### config.mk
export PLATFORM = ihp-sg13g2
export DESIGN_NAME = ack_nak_tracker
export DESIGN_NICKNAME = d
export VERILOG_FILES = /design/src/rtl/dll_pkg.sv /design/src/rtl/replay_timer.sv /design/src/rtl/ack_nak_tracker.sv
export SDC_FILE = /design/constraint.sdc
export NUM_CORES = 1
export LEC_CHECK = 0
export BUFFER_PORTS_ARGS = -buffer_cell sg13g2_buf_2
export CAP_MARGIN = 5
export CORE_ASPECT_RATIO = 0.9
export CORE_UTILIZATION = 60
export DETAILED_ROUTE_END_ITERATION = 16
export PLACE_DENSITY_LB_ADDON = 0.3
export SYNTH_ARGS = -nofsm -noshare
export SYNTH_HDL_FRONTEND = slang
export SYNTH_SLANG_ARGS = --single-unit
### constraint.sdc
create_clock -name clk -period 8.5 [get_ports clk]
set_input_delay 2.125 -clock clk [delete_from_list [all_inputs] [get_ports clk]]
set_output_delay 2.125 -clock clk [all_outputs]
set_load 0.05 [all_outputs]
### src/rtl/dll_pkg.sv
// dll_pkg: shared ACK/NAK types, DLLP type codes and modulo sequence helper.
package dll_pkg;
  localparam int DEF_SEQ_W = 12;
  localparam logic [7:0] DLLP_ACK = 8'h00;
  localparam logic [7:0] DLLP_NAK = 8'h10;
  typedef enum logic [1:0] {NONE = 2'b00, ACK = 2'b01, NAK = 2'b10} ack_nak_t;
  // Callers truncate the result to their sequence width to get modulo 2^SEQ_W.
  function automatic logic [31:0] seq_dist(input logic [31:0] a, input logic [31:0] b);
    return a - b;
  endfunction
endpackage

### src/rtl/replay_timer.sv
// replay_timer: counts while enabled, freezes on hold, flags the last count before expiry.
module replay_timer #(
  parameter int TIMEOUT = 1024
) (
  input  logic clk,
  input  logic reset,
  input  logic clear,
  input  logic hold,
  input  logic enable,
  output logic expire
);
  localparam int W = $clog2(TIMEOUT + 1);
  logic [W-1:0] cnt;
  logic run;
  assign run = enable && !hold;
  assign expire = run && cnt == W'(TIMEOUT - 1);
  always_ff @(posedge clk or negedge reset)
    if (!reset) cnt <= '0;
    else cnt <= clear ? '0 : run ? cnt + 1'b1 : cnt;
endmodule

### src/rtl/ack_nak_tracker.sv
// ack_nak_tracker: decodes ACK/NAK DLLPs against the transmit window, owns the
// replay timer and REPLAY_NUM, and drives the replay buffer's ack_nak/seq/tim_out.
module ack_nak_tracker
  import dll_pkg::*;
#(
  parameter int SEQ_W = DEF_SEQ_W,
  parameter int REPLAY_TIMEOUT = 1024
) (
  input  logic             clk,
  input  logic             reset,
  input  logic             tx_seq_inc,
  input  logic             dllp_valid,
  input  logic             dllp_crc_ok,
  input  logic [31:0]      dllp_body,
  input  logic             replay_busy,
  output logic [1:0]       ack_nak,
  output logic [SEQ_W-1:0] seq,
  output logic             tim_out,
  output logic             retrain,
  output logic             dllp_err,
  output logic             tx_block,
  output logic [SEQ_W-1:0] next_tx_seq,
  output logic [SEQ_W-1:0] acked_seq
);
  typedef enum logic [1:0] {IDLE, ARMED, REPLAY} state_t;
  state_t state, state_n;
  ack_nak_t an_n;
  logic [SEQ_W-1:0] s, in_flight, outstanding, d, next_seq_n, acked_n, out_n;
  logic [7:0] dtype;
  logic [1:0] replay_num;
  logic busy_q, is_nak, good, fwd, dup, ack_fwd, nak, expire, timeout, bump, inc_ok;
  logic unused_body;
  assign unused_body = ^dllp_body[23:SEQ_W];
  assign dtype = dllp_body[31:24];
  assign s = dllp_body[SEQ_W-1:0];
  assign in_flight = SEQ_W'(seq_dist(32'(next_tx_seq), 32'(acked_seq)));
  assign outstanding = in_flight - 1'b1;
  assign d = SEQ_W'(seq_dist(32'(next_tx_seq), 32'(s))) - 1'b1;
  // Half the sequence space in flight is exactly the MSB of the distance.
  assign tx_block = in_flight[SEQ_W-1];
  assign is_nak = dtype == DLLP_NAK;
  assign good = dllp_valid && dllp_crc_ok && (is_nak || dtype == DLLP_ACK);
  assign fwd = good && d < outstanding;
  assign dup = good && s == acked_seq;
  assign ack_fwd = fwd && !is_nak;
  assign nak = (fwd || dup) && is_nak;
  assign timeout = expire && !ack_fwd && !nak;
  assign bump = nak || timeout;
  assign inc_ok = tx_seq_inc && !tx_block;
  assign next_seq_n = next_tx_seq + SEQ_W'(inc_ok);
  assign acked_n = fwd ? s : acked_seq;
  assign out_n = SEQ_W'(seq_dist(32'(next_seq_n), 32'(acked_n))) - 1'b1;
  assign an_n = ack_fwd ? ACK : nak ? NAK : NONE;
  always_comb begin
    state_n = state;
    case (state)
      IDLE:    state_n = inc_ok ? ARMED : IDLE;
      ARMED:   state_n = bump ? REPLAY : (ack_fwd && out_n == '0) ? IDLE : ARMED;
      REPLAY:  state_n = (busy_q && !replay_busy) ? ((out_n == '0) ? IDLE : ARMED) : REPLAY;
      default: state_n = IDLE;
    endcase
  end
  replay_timer #(.TIMEOUT(REPLAY_TIMEOUT)) u_timer (
    .clk    (clk),
    .reset  (reset),
    .clear  (state != ARMED || ack_fwd || nak || expire),
    .hold   (replay_busy),
    .enable (state == ARMED),
    .expire (expire)
  );
  always_ff @(posedge clk or negedge reset)
    if (!reset) begin
      state <= IDLE;
      next_tx_seq <= '0;
      acked_seq <= '1;
      replay_num <= '0;
      busy_q <= 1'b0;
      ack_nak <= NONE;
      seq <= '0;
      tim_out <= 1'b0;
      retrain <= 1'b0;
      dllp_err <= 1'b0;
    end else begin
      state <= state_n;
      next_tx_seq <= next_seq_n;
      acked_seq <= acked_n;
      replay_num <= ack_fwd ? 2'd0 : replay_num + 2'(bump);
      busy_q <= replay_busy;
      ack_nak <= an_n;
      seq <= (ack_fwd || nak) ? s : seq;
      tim_out <= timeout;
      retrain <= bump && replay_num == 2'd3;
      dllp_err <= dllp_valid && !(fwd || dup);
    end
endmodule
### ihp-sg13g2_excerpts/config.mk
# Some lines of ihp-sg13g2/config.mk
# A value set with ?= is a default, which the design's own settings replace.
export DONT_USE_CELLS += \
sg13g2_lgcp_1 \
sg13g2_sighold \
sg13g2_slgcp_1 \
sg13g2_dfrbp_2
export IO_PLACER_V ?= Metal2
export IO_PLACER_H ?= Metal3
export CORE_MARGIN ?= 17.5
export PLACE_DENSITY ?= 0.65
export MIN_ROUTING_LAYER    ?= Metal2
export MAX_ROUTING_LAYER    ?= Metal5
### ihp-sg13g2_excerpts/tech.lef
# Some lines of ihp-sg13g2/lef/sg13g2_tech.lef
LAYER Metal1
  TYPE ROUTING ;
  DIRECTION HORIZONTAL ;
  PITCH 0.42 ;
  WIDTH 0.16 ;
END Metal1
LAYER Metal2
  TYPE ROUTING ;
  DIRECTION VERTICAL ;
  PITCH 0.48 ;
  WIDTH 0.20 ;
END Metal2
LAYER Metal3
  TYPE ROUTING ;
  DIRECTION HORIZONTAL ;
  PITCH 0.42 ;
  WIDTH 0.20 ;
END Metal3
LAYER Metal4
  TYPE ROUTING ;
  DIRECTION VERTICAL ;
  PITCH 0.48 ;
  WIDTH 0.20 ;
END Metal4
LAYER Metal5
  TYPE ROUTING ;
  DIRECTION HORIZONTAL ;
  PITCH 0.42 ;
  WIDTH 0.20 ;
END Metal5
# Some lines of ihp-sg13g2/lef/sg13g2_stdcell.lef
SITE CoreSite
  CLASS CORE ;
  SIZE 0.48 BY 3.78 ;
END CoreSite
### ihp-sg13g2_excerpts/setRC.tcl
# Some lines of ihp-sg13g2/setRC.tcl
# Resistance in kohm and capacitance in pF, per um of wire. Final timing uses extracted values instead.
set_layer_rc -layer Metal2 -resistance 2.53519E-03 -capacitance 1.69121E-04
set_layer_rc -layer Metal3 -resistance 1.54329E-03 -capacitance 1.82832E-04
set_layer_rc -layer Metal4 -resistance 6.31424E-04 -capacitance 1.66454E-04
set_layer_rc -layer Metal5 -resistance 6.84051E-04 -capacitance 8.57431E-05
set_wire_rc -signal -resistance 2.07259E-03 -capacitance 1.73072E-04
set_wire_rc -clock -resistance 2.48603E-03 -capacitance 1.44812E-04
### ihp-sg13g2_excerpts/cells.lib
/* Parts of the Liberty data used for synthesis and timing (excerpt, values as in the source).
   Cells: for some kinds of gate, the type with the most total area after synthesis of the first
   run. It also covers part of the worst setup path after layout of the first run. Some of that
   path's arcs have their delay table, in full. Of an arc's conditions, only those that set its
   delay on the path are kept. The other tables are samples, cut to their first index points. Other
   cells, attributes and tables are omitted. */
/* ihp-sg13g2/lib/sg13g2_stdcell_typ_1p20V_25C.lib */
library (sg13g2_stdcell_typ_1p20V_25C) {
  delay_model : table_lookup;
  capacitive_load_unit (1,pf);
  leakage_power_unit : "1pW";
  time_unit : "1ns";
  voltage_unit : "1V";
  nom_temperature : 25;
  nom_voltage : 1.2;
  operating_conditions (sg13g2_stdcell_typ_1p20V_25C) {
    process : 1;
    temperature : 25;
    voltage : 1.2;
  }
  power_lut_template (POWER_7x7ds1) {
    variable_1 : input_transition_time;
    variable_2 : total_output_net_capacitance;
  }
  lu_table_template (TIMING_DELAY_7x7ds1) {
    variable_1 : input_net_transition;
    variable_2 : total_output_net_capacitance;
  }
  power_lut_template (passive_POWER_7x1ds1) {
    variable_1 : input_transition_time;
  }
  cell (sg13g2_a21o_1) {
    area : 12.7008;
    pin (X) {
      direction : "output";
      function : "((A1*A2)+B1)";
      max_capacitance : 0.3;
      timing () {
        related_pin : "A2";
        timing_sense : positive_unate;
        timing_type : combinational;
        when : "!B1";
        cell_fall (TIMING_DELAY_7x7ds1) {
          index_1 ("0.0186, 0.0966, 0.174, 0.3294, 0.6408, 1.263, 2.5074");
          index_2 ("0.001, 0.0234, 0.039, 0.0648, 0.108, 0.18, 0.3");
          values ( \
            "0.100553, 0.165033, 0.201213, 0.259171, 0.355489, 0.515701, 0.782203", \
            "0.131804, 0.196942, 0.23306, 0.291116, 0.387456, 0.548023, 0.814058", \
            "0.153553, 0.220067, 0.256482, 0.31468, 0.411171, 0.57123, 0.837844", \
            "0.18601, 0.25557, 0.292401, 0.350942, 0.447564, 0.607951, 0.87445", \
            "0.229472, 0.306266, 0.343796, 0.40263, 0.499519, 0.660145, 0.926723", \
            "0.282862, 0.371853, 0.412092, 0.472445, 0.56862, 0.728643, 0.996356", \
            "0.351107, 0.459021, 0.503041, 0.567354, 0.664991, 0.826321, 1.09324" \
          );
        }
      }
    }
    pin (A1) {
      direction : "input";
      capacitance : 0.00271758;
    }
    pin (A2) {
      direction : "input";
      capacitance : 0.00280734;
    }
    pin (B1) {
      direction : "input";
      capacitance : 0.00263163;
    }
  }
  cell (sg13g2_buf_2) {
    area : 9.072;
    pin (X) {
      direction : "output";
      function : "A";
      max_capacitance : 0.6;
      timing () {
        related_pin : "A";
        timing_sense : positive_unate;
        timing_type : combinational;
        cell_fall (TIMING_DELAY_7x7ds1) {
          index_1 ("0.0186, 0.0966, 0.174, 0.3294, 0.6408, 1.263, 2.5074");
          index_2 ("0.001, 0.0468, 0.078, 0.1296, 0.216, 0.36, 0.6");
          values ( \
            "0.0610477, 0.122568, 0.157706, 0.215185, 0.311077, 0.470558, 0.736255", \
            "0.0973287, 0.160149, 0.195372, 0.252816, 0.348678, 0.508213, 0.773823", \
            "0.121182, 0.185907, 0.221283, 0.278717, 0.374545, 0.533945, 0.799671", \
            "0.154834, 0.224317, 0.259635, 0.317004, 0.4127, 0.572011, 0.837483", \
            "0.200369, 0.278554, 0.314848, 0.371552, 0.466412, 0.625818, 0.890958", \
            "0.25536, 0.348347, 0.386094, 0.442896, 0.537948, 0.696205, 0.961124", \
            "0.323575, 0.436744, 0.478766, 0.539276, 0.635419, 0.794093, 1.05872" \
          );
        }
      }
    }
    pin (A) {
      direction : "input";
      capacitance : 0.00261926;
    }
  }
  cell (sg13g2_dfrbpq_1) {
    area : 48.9888;
    cell_leakage_power : 510.516;
    pin (Q) {
      direction : "output";
      function : "IQ";
      max_capacitance : 0.3;
    }
    pin (CLK) {
      direction : "input";
      capacitance : 0.00276968;
      internal_power () {
        rise_power (passive_POWER_7x1ds1) {
          index_1 ("0.0186, 0.0966, 0.174");
          values ( \
            "0.0110468, 0.0106605, 0.0106869" \
          );
        }
      }
    }
    pin (D) {
      direction : "input";
      capacitance : 0.00141962;
    }
    pin (RESET_B) {
      direction : "input";
      capacitance : 0.00508666;
    }
    ff (IQ,IQN) {
      clear : "RESET_B'";
      clocked_on : "CLK";
      next_state : "D";
    }
  }
  cell (sg13g2_nand2_1) {
    area : 7.2576;
    cell_leakage_power : 81.2456;
    pin (Y) {
      direction : "output";
      function : "!(A*B)";
      max_capacitance : 0.3;
    }
    pin (A) {
      direction : "input";
      capacitance : 0.00288593;
    }
    pin (B) {
      direction : "input";
      capacitance : 0.00297812;
    }
  }
  cell (sg13g2_nor2_1) {
    area : 7.2576;
    cell_leakage_power : 82.9235;
    pin (Y) {
      direction : "output";
      function : "!(A+B)";
      max_capacitance : 0.3;
    }
    pin (A) {
      direction : "input";
      capacitance : 0.00304068;
    }
    pin (B) {
      direction : "input";
      capacitance : 0.00291906;
    }
  }
  cell (sg13g2_o21ai_1) {
    area : 9.072;
    cell_leakage_power : 126.64;
    pin (Y) {
      direction : "output";
      function : "!((A1+A2)*B1)";
      max_capacitance : 0.3;
    }
    pin (A1) {
      direction : "input";
      capacitance : 0.00337155;
    }
    pin (A2) {
      direction : "input";
      capacitance : 0.0033406;
    }
    pin (B1) {
      direction : "input";
      capacitance : 0.00320963;
    }
  }
  cell (sg13g2_xnor2_1) {
    area : 14.5152;
    cell_leakage_power : 194.767;
    pin (Y) {
      direction : "output";
      function : "!(A^B)";
      max_capacitance : 0.3;
      internal_power () {
        related_pin : "B";
        rise_power (POWER_7x7ds1) {
          index_1 ("0.0186, 0.0966");
          index_2 ("0.001, 0.0234");
          values ( \
            "0.00795466, 0.0079216", \
            "0.00761747, 0.00777512" \
          );
        }
      }
    }
    pin (A) {
      direction : "input";
      capacitance : 0.00562179;
    }
    pin (B) {
      direction : "input";
      capacitance : 0.00508831;
    }
  }
}
-- Use of the excerpt's cells after synthesis of the first run
- cells by type (cell type ; count ; area (um^2)):
    dfrbpq_1 ; 57 ; 2792.4
    xnor2_1 ; 50 ; 725.8
    o21ai_1 ; 58 ; 526.2
    nor2_1 ; 67 ; 486.3
    nand2_1 ; 55 ; 399.2
    a21o_1 ; 17 ; 215.9
    buf_2 ; 12 ; 108.9
    other types (30) ; 388 ; 4143.6
    all cells ; 704 ; 9398.1

-- Slew, load and delay along the final worst setup path of the first run
With extracted wires. A load is pins plus wire; the timer also models wire resistance, so a delay can differ from the table's value at that load.
- path type: input-to-reg
- arrival at the input port: 2.1250 ns
- arc by arc (cell type ; pins ; edge in and out ; input wire delay (ns) ; slew at the input (ns) ; load capacitance (pF) ; cell delay (ns) ; arrival at the output (ns)):
    buf_2 ; A->X ; fall->fall ; 0.0001 ; 0.0001 ; 0.0276 ; 0.0876 ; 2.2126
    buf_1 ; A->X ; fall->fall ; 0.0008 ; 0.0537 ; 0.0311 ; 0.1401 ; 2.3535
    nand2b_2 ; A_N->Y ; fall->fall ; 0.0006 ; 0.1021 ; 0.0242 ; 0.1770 ; 2.5310
    o21ai_1 ; A2->Y ; fall->rise ; 0.0002 ; 0.1002 ; 0.0097 ; 0.1529 ; 2.6842
    a221oi_1 ; B2->Y ; rise->fall ; 0.0001 ; 0.1361 ; 0.0103 ; 0.1355 ; 2.8198
    nand2b_1 ; A_N->Y ; fall->fall ; 0.0002 ; 0.1218 ; 0.0047 ; 0.1174 ; 2.9373
    a221oi_1 ; B1->Y ; fall->rise ; 0.0000 ; 0.0526 ; 0.0183 ; 0.2629 ; 3.2002
    a22oi_1 ; A2->Y ; rise->fall ; 0.0002 ; 0.2842 ; 0.0355 ; 0.3073 ; 3.5077
    o21ai_1 ; A2->Y ; fall->rise ; 0.0008 ; 0.2447 ; 0.0164 ; 0.2560 ; 3.7646
    a22oi_1 ; A2->Y ; rise->fall ; 0.0001 ; 0.2216 ; 0.0072 ; 0.1417 ; 3.9064
    nor4_2 ; A->Y ; fall->rise ; 0.0001 ; 0.0882 ; 0.0387 ; 0.3598 ; 4.2662
    nor2_1 ; A->Y ; rise->fall ; 0.0012 ; 0.3704 ; 0.0096 ; 0.1407 ; 4.4081
    a21oi_1 ; B1->Y ; fall->rise ; 0.0001 ; 0.0980 ; 0.0045 ; 0.0941 ; 4.5023
    o21ai_1 ; B1->Y ; rise->fall ; 0.0000 ; 0.0747 ; 0.0292 ; 0.1774 ; 4.6797
    nand2_2 ; A->Y ; fall->rise ; 0.0011 ; 0.1892 ; 0.0221 ; 0.1036 ; 4.7844
    buf_1 ; A->X ; rise->rise ; 0.0003 ; 0.0839 ; 0.0299 ; 0.1617 ; 4.9463
    buf_1 ; A->X ; rise->rise ; 0.0002 ; 0.1276 ; 0.0429 ; 0.2116 ; 5.1581
    a21o_1 ; A2->X ; rise->rise ; 0.0005 ; 0.1798 ; 0.0198 ; 0.2040 ; 5.3627
    xor2_1 ; A->X ; rise->rise ; 0.0002 ; 0.0934 ; 0.0138 ; 0.1832 ; 5.5461
    nand3_1 ; C->Y ; rise->fall ; 0.0001 ; 0.1477 ; 0.0040 ; 0.1140 ; 5.6602
    a21o_1 ; A2->X ; fall->fall ; 0.0000 ; 0.0880 ; 0.0048 ; 0.1394 ; 5.7996
    and2_1 ; A->X ; fall->fall ; 0.0001 ; 0.0334 ; 0.0073 ; 0.0786 ; 5.8782
    nor4_2 ; C->Y ; fall->rise ; 0.0001 ; 0.0338 ; 0.0057 ; 0.1246 ; 6.0029
    o21ai_1 ; A2->Y ; rise->fall ; 0.0000 ; 0.1160 ; 0.0044 ; 0.0827 ; 6.0857
- arrival time: 6.0857 ns
- data required time: 8.7001 ns
- slack: 2.6144 ns

==> impl_metrics.json, run 1 <==
{
  "status": "finished, violations left",
  "failed_checks": "fanout limit",
  "p_per_area_nw_per_um2": 119,
  "vias": 5326,
  "post-cts-setup-buffer-count": 0,
  "clock_skew_ns": 0.00562,
  "clockBufferDepth": 2,
  "syn-num-nets": 742,
  "tap_cells": 0,
  "chipWidth_um": 167,
  "dp_hpwl_um": 16000,
  "firstDrtPassIters": 5,
  "r2r-end": "state[0]",
  "crit_fanout": 8,
  "ys.warnings.count": 1,
  "synth_seq_area_share_pct": 29.7,
  "syn-instance-count": 704,
  "grt_max_degree": 17,
  "fin_ws_ns": 2.61,
  "finalSetupViolCount": 0,
  "critPathLaunchType": "primary input",
  "total_leakage_power_uw": 0.380,
  "crit_required_ns": 8.70,
  "max_freq_mhz": 170,
  "grt.overflow.total": 0,
  "ys_types": 37,
  "relSlewSlack_pct": 83.5,
  "hp-class": "flip-flop to flip-flop",
  "drv_fanout": 1,
  "drive_gt1_share_pct": 12.4,
  "mappedNetlistArea_um2": 9400,
  "htree_levels": 4,
  "drt_iter0_drc": 367,
  "hold_path_depth": 2,
  "grt_antenna_before_repair": 0,
  "holdCritStartpoint": "u_timer.cnt[10]",
  "clk_pin_slew_ns": 0.03,
  "fp.coreArea_um2": 15400,
  "nets": 816,
  "fillers": 780,
  "clk_latency_ns": 0.33,
  "yosys_register_bits": 57,
  "path_class": "primary input to flip-flop",
  "drv_slew": 0,
  "layoutNonFillerInstCount": 783,
  "area_growth_pct": 8.55,
  "post_cts_resized": 0,
  "max_slew.worst_pin.slew_ns": 0.415,
  "rsz0062_at_grt": "no",
  "cp-end-kind": "flip-flop",
  "die-area_um2": 25700,
  "fin_crit_ns": 5.89,
  "min_period_over_period_pct": 69.2,
  "cp.arrival_ns": 6.09,
  "fin_setup_tns_ns": 0,
  "clock_sinks": 57,
  "rows": 31,
  "syn_area_per_cell_um2": 13.4,
  "p_total_uw": 1210,
  "viasPerCell": 6.80,
  "gr-usage-all-layers_pct": 10.6,
  "vdd_drop_max_mv": 1.63,
  "die_y_um": 154,
  "r2r_cells": 23,
  "holdBufCountCts": 0,
  "maxCapViolCount": 0,
  "ios": 80,
  "synth_ff_type": "dfrbpq_1",
  "cts_buffers": 17,
  "seq_area_um2": 2790,
  "io_buffers": 67,
  "grt_pass1_vias": 5131,
  "finalHoldViolCount": 0,
  "cts_tree": "built",
  "wl_um": 19800,
  "rrSetupSlack_ns": 4.23,
  "final_util_pct": 66.2,
  "hold_path_end": "u_timer.cnt[10]",
  "ant_nets": 0,
  "post-place-ws_ns": 2.40,
  "reg2reg_from": "next_tx_seq[1]",
  "drc": 0,
  "cts-root-buf": "buf_4",
  "wl_per_cell_um": 25.2,
  "grt_first_pass_wirelength_um": 32000,
  "start_util_pct": 61.0,
  "diodes": 0,
  "multi_input_area_um2": 5840,
  "place_inst": 759,
  "place_congestion": 0.552
}
[worst max path at each step]
stage / depth (start not counted) / from / slack, ns / to
2_1_floorplan: 22 / dllp_body[2] / 3.37 / state[0]
3_3_place_gp: 24 / dllp_body[2] / 2.54 / state[0]
3_5_place_dp: 24 / dllp_body[2] / 2.40 / state[0]
4_1_cts: 24 / dllp_body[2] / 2.70 / state[0]
5_1_grt: 24 / dllp_body[2] / 2.29 / state[0]
6_report: 24 / dllp_body[2] / 2.61 / state[0]
[per-stage QoR]
stage | cell area [µm²] | hold WS [ns]
2_1_floorplan | 9400 | 0.260
3_3_place_gp | 9770 | 0.271
3_5_place_dp | 9770 | 0.280
4_1_cts | 10200 | 0.288
5_1_grt | 10200 | 0.310
6_report | 10200 | 0.286
[kinds of logic after synthesis]
kind of cell           after synthesis  synth area share [%]
flip-flops                          57                  29.7
XOR/XNOR                            85                  13.1
buffers and inverters               94                  8.15
AND/OR/NAND/NOR                    301                  29.2
multiplexers                        17                  3.28
AO/OA/AOI/OAI                      150                  16.5
[power by group]
group	internal, µW	total, µW	switching (µW)
Clock	144	222	77.7
Combinational	203	548	344
Sequential	409	443	33.5
Total	756	1210	456
[final cells by class]
class	count	share of cell area, %
repair buffers	107	8.80
clock buffers	17	3.84
flip-flops and latches	57	27.4
inverters	42	2.37
clock inverters	7	0.373
multi-input cells	553	57.2
[critical path, cell delays in order]
cell	delay (ns)
buf_2	0.09
buf_1	0.14
nand2b_2	0.18
o21ai_1	0.15
a221oi_1	0.14
nand2b_1	0.12
a221oi_1	0.26
a22oi_1	0.31
o21ai_1	0.26
a22oi_1	0.14
nor4_2	0.36
nor2_1	0.14
a21oi_1	0.09
o21ai_1	0.18
nand2_2	0.10
buf_1	0.16
buf_1	0.21
a21o_1	0.20
xor2_1	0.18
nand3_1	0.11
a21o_1	0.14
and2_1	0.08
nor4_2	0.12
o21ai_1	0.08
[layer usage]
layer,global-route usage [%],part of all wire (%),wire [µm]
Metal5,0,0.096,19
Metal4,0.630,6.9,1360
Metal3,16.0,43,8450
Metal2,27.3,50,9950
[Yosys cell counts, types with 6 or more instances]
cell type,number,area (µm²)
a221oi_1,18,261
xor2_1,35,508
or2_1,9,81.6
nor4_1,9,98.0
dfrbpq_1,57,2790
nor2b_1,15,136
o21ai_1,58,526
nor3_1,19,172
nand3_1,31,281
buf_1,29,210
inv_1,39,212
nand4_1,18,196
a21o_1,17,216
buf_4,6,87.1
mux2_1,17,308
a21oi_1,43,390
a22oi_1,13,141
buf_2,12,109
and3_1,12,152
or4_1,7,102
nand2b_1,22,200
and2_1,17,154
xnor2_1,50,726
nand2_1,55,399
nor2_1,67,486
[placed cells by master, fill, tap and decap left out]
cell      count
nor2_1       67
buf_2        67
o21ai_1      58
dfrbpq_1     57
nand2_1      55
xnor2_1      50
inv_1        46
a21oi_1      43
buf_1        40
xor2_1       35
nand3_1      31
nand2b_1     22
nor3_1       19
a221oi_1     18
nand4_1      18
and2_1       17
a21o_1       17
mux2_1       17
buf_8        16
nor2b_1      15
a22oi_1      13
and3_1       12
or2_1         9
nor4_1        9
or4_1         7
and4_1        5
nand3b_1      5
nand2b_2      2
inv_4         2
nor2b_2       2
nor3_2        2
nor4_2        2
a21oi_2       1
nand2_2       1
inv_2         1
or3_1         1
buf_4         1
[sequential cells by signal (all words and copies together), names as in the netlist]
register	cells
busy_q	1
replay_num	2
acked_seq	12
tim_out	1
ack_nak	2
next_tx_seq	12
seq	12
retrain	1
u_timer.cnt	11
state	2
dllp_err	1
No activity file was read; power rests on OpenSTA's default activity.
==> run 2: changes to the inputs <==
--- a/config.mk
+++ b/config.mk
@@ -8,7 +8,7 @@
 export BUFFER_PORTS_ARGS = -buffer_cell sg13g2_buf_2
 export CAP_MARGIN = 5
 export CORE_ASPECT_RATIO = 0.9
-export CORE_UTILIZATION = 60
+export CORE_UTILIZATION = 54
 export DETAILED_ROUTE_END_ITERATION = 16
 export PLACE_DENSITY_LB_ADDON = 0.3
 export SYNTH_ARGS = -nofsm -noshare
==> constraint.sdc (replaced) <==
create_clock -name clk -period 4.8 [get_ports clk]
set_input_delay 1.2 -clock clk [delete_from_list [all_inputs] [get_ports clk]]
set_output_delay 1.2 -clock clk [all_outputs]
set_load 0.05 [all_outputs]
==> impl_metrics.json, run 2 (synthesis gave the netlist of run 1 again) <==
{
  "cts_tree": "built",
  "dp_hpwl_um": 16100,
  "max_slew.worst_pin.slew_ns": 0.393,
  "final_cell_mix": "buf_2 (68), nor2_1 (67), o21ai_1 (58)",
  "grt_max_degree": 17,
  "failed_checks": "fanout limit",
  "area_growth_pct": 13.4,
  "vdd_drop_max_mv": 3.40,
  "layout_commonest_cell": "buf_2",
  "path_class": "primary input to flip-flop",
  "gr-usage-all-layers_pct": 9.91,
  "cp.arrival_ns": 4.60,
  "diodes": 0,
  "clock_skew_ns": 0.00947,
  "start_util_pct": 56.0,
  "ant_nets": 0,
  "firstDrtPassIters": 5,
  "final_util_pct": 63.5,
  "chipWidth_um": 174,
  "wl_um": 20500,
  "p_total_uw": 2460,
  "cts-root-buf": "buf_8",
  "grt_antenna_before_repair": 0,
  "io_buffers": 67,
  "cts_buffers": 17,
  "drive_gt1_share_pct": 12.5,
  "path_buf_inv": 2,
  "crit_fanout": 7,
  "drc": 0,
  "clk_latency_ns": 0.29,
  "grt_pass1_vias": 5140,
  "drt_iter0_drc": 393,
  "total_leakage_power_uw": 0.448,
  "die_y_um": 160,
  "fin_setup_tns_ns": 0,
  "htree_levels": 4,
  "max_freq_mhz": 225,
  "layoutNonFillerInstCount": 794,
  "fin_crit_ns": 4.44,
  "cp_cell_sequence": "buf_2, nor2b_2, a221oi_1, a221oi_1, and2_1, a221oi_1, a22oi_1, buf_2, o21ai_1, xor2_1, o21ai_1, nand4_1, a21o_1, a221oi_1, or4_1, nand4_1, and4_1, nor3_2, a21o_1, mux2_1, nor4_2, o21ai_1",
  "tap_cells": 0,
  "relSlewSlack_pct": 84.3,
  "rows": 32,
  "viasPerCell": 6.69,
  "place_congestion": 0.552,
  "cp_slowest_cell": "a221oi_1",
  "post-cts-setup-buffer-count": 0,
  "fillers": 872,
  "wl_per_cell_um": 25.8,
  "crit_top_cell": "a221oi_1",
  "clock_sinks": 57,
  "fp.coreArea_um2": 16800,
  "crit_family": "compound AO/OA/AOI/OAI gates",
  "clockBufferDepth": 2,
  "ios": 80,
  "status": "finished, violations left",
  "drv_slew": 0,
  "finalHoldViolCount": 0,
  "slowest_delay_ns": 0.26,
  "hp-class": "flip-flop to flip-flop",
  "critPathLaunchType": "primary input",
  "holdBufCountCts": 0,
  "grt.overflow.total": 0,
  "rsz0062_at_grt": "no",
  "grt_first_pass_wirelength_um": 32700,
  "crit_required_ns": 4.96,
  "drv_fanout": 1,
  "place_inst": 767,
  "vias": 5310,
  "clk_pin_slew_ns": 0.03,
  "die-area_um2": 27900,
  "largestRegisters": "acked_seq (12), next_tx_seq (12), seq (12)",
  "finalSetupViolCount": 0,
  "min_period_over_period_pct": 92.5,
  "nets": 827,
  "p_per_area_nw_per_um2": 231,
  "maxCapViolCount": 0,
  "post_cts_resized": 0,
  "cp-end-kind": "flip-flop"
}
-- run 2: cell count changes in the layout (fill, tap and decap cells not counted) --
cell	change
buf_2	+1
buf_1	+9
buf_4	-1
buf_16	+16
buf_8	-14
-- run 2: final timing paths --
check,start,to,slack [ns],depth (start not counted)
min in group asynchronous,reset,seq[10],1.12,1
worst min-delay path,u_timer.cnt[10],u_timer.cnt[10],0.28,2
worst min register to register,u_timer.cnt[10],u_timer.cnt[10],0.28,2
worst max register to register,next_tx_seq[0],state[0],0.86,23
worst max-delay path,dllp_body[2],state[0],0.36,22
max in group asynchronous,reset,acked_seq[1],2.92,4
-- run 2: cell type report --
type,count,area (µm²),area share [%]
inverters,42,241,2.26
flip-flops and latches,57,2790,26.2
clock buffers,17,749,7.03
clock inverters,7,38.1,0.358
repair buffers,118,996,9.35
multi-input cells,553,5840,54.8
-- run 2: tightest hold or removal path: stages (launching register included) --
cell and delay [ns]:
dfrbpq_1 0.18, nand2_1 0.04, nor2_1 0.03
-- run 2: metrics by stage --
stage / hold WS [ns] / instance area (µm²) / setup slack [ns]
2_1_floorplan: 0.260 / 9400 / 0.591
3_3_place_gp: 0.273 / 9850 / 0.186
3_5_place_dp: 0.281 / 9850 / 0.0518
4_1_cts: 0.289 / 10600 / 0.338
5_1_grt: 0.302 / 10700 / 0.0740
6_report: 0.285 / 10700 / 0.362
-- run 2: per-layer routing --
layer | wire [µm] | track usage [%] | part of all wire, %
Metal4 | 999 | 0.749 | 4.9
Metal3 | 8700 | 14.5 | 43
Metal2 | 10800 | 25.9 | 53
Metal5 | 0 | 0 | 0
-- run 2: power breakdown --
| part | total, µW | switching, µW | internal [µW] |
|---|---|---|---|
| Combinational | 990 | 616 | 373 |
| Clock | 687 | 185 | 502 |
| Sequential | 782 | 56.4 | 726 |
| Total | 2460 | 858 | 1600 |
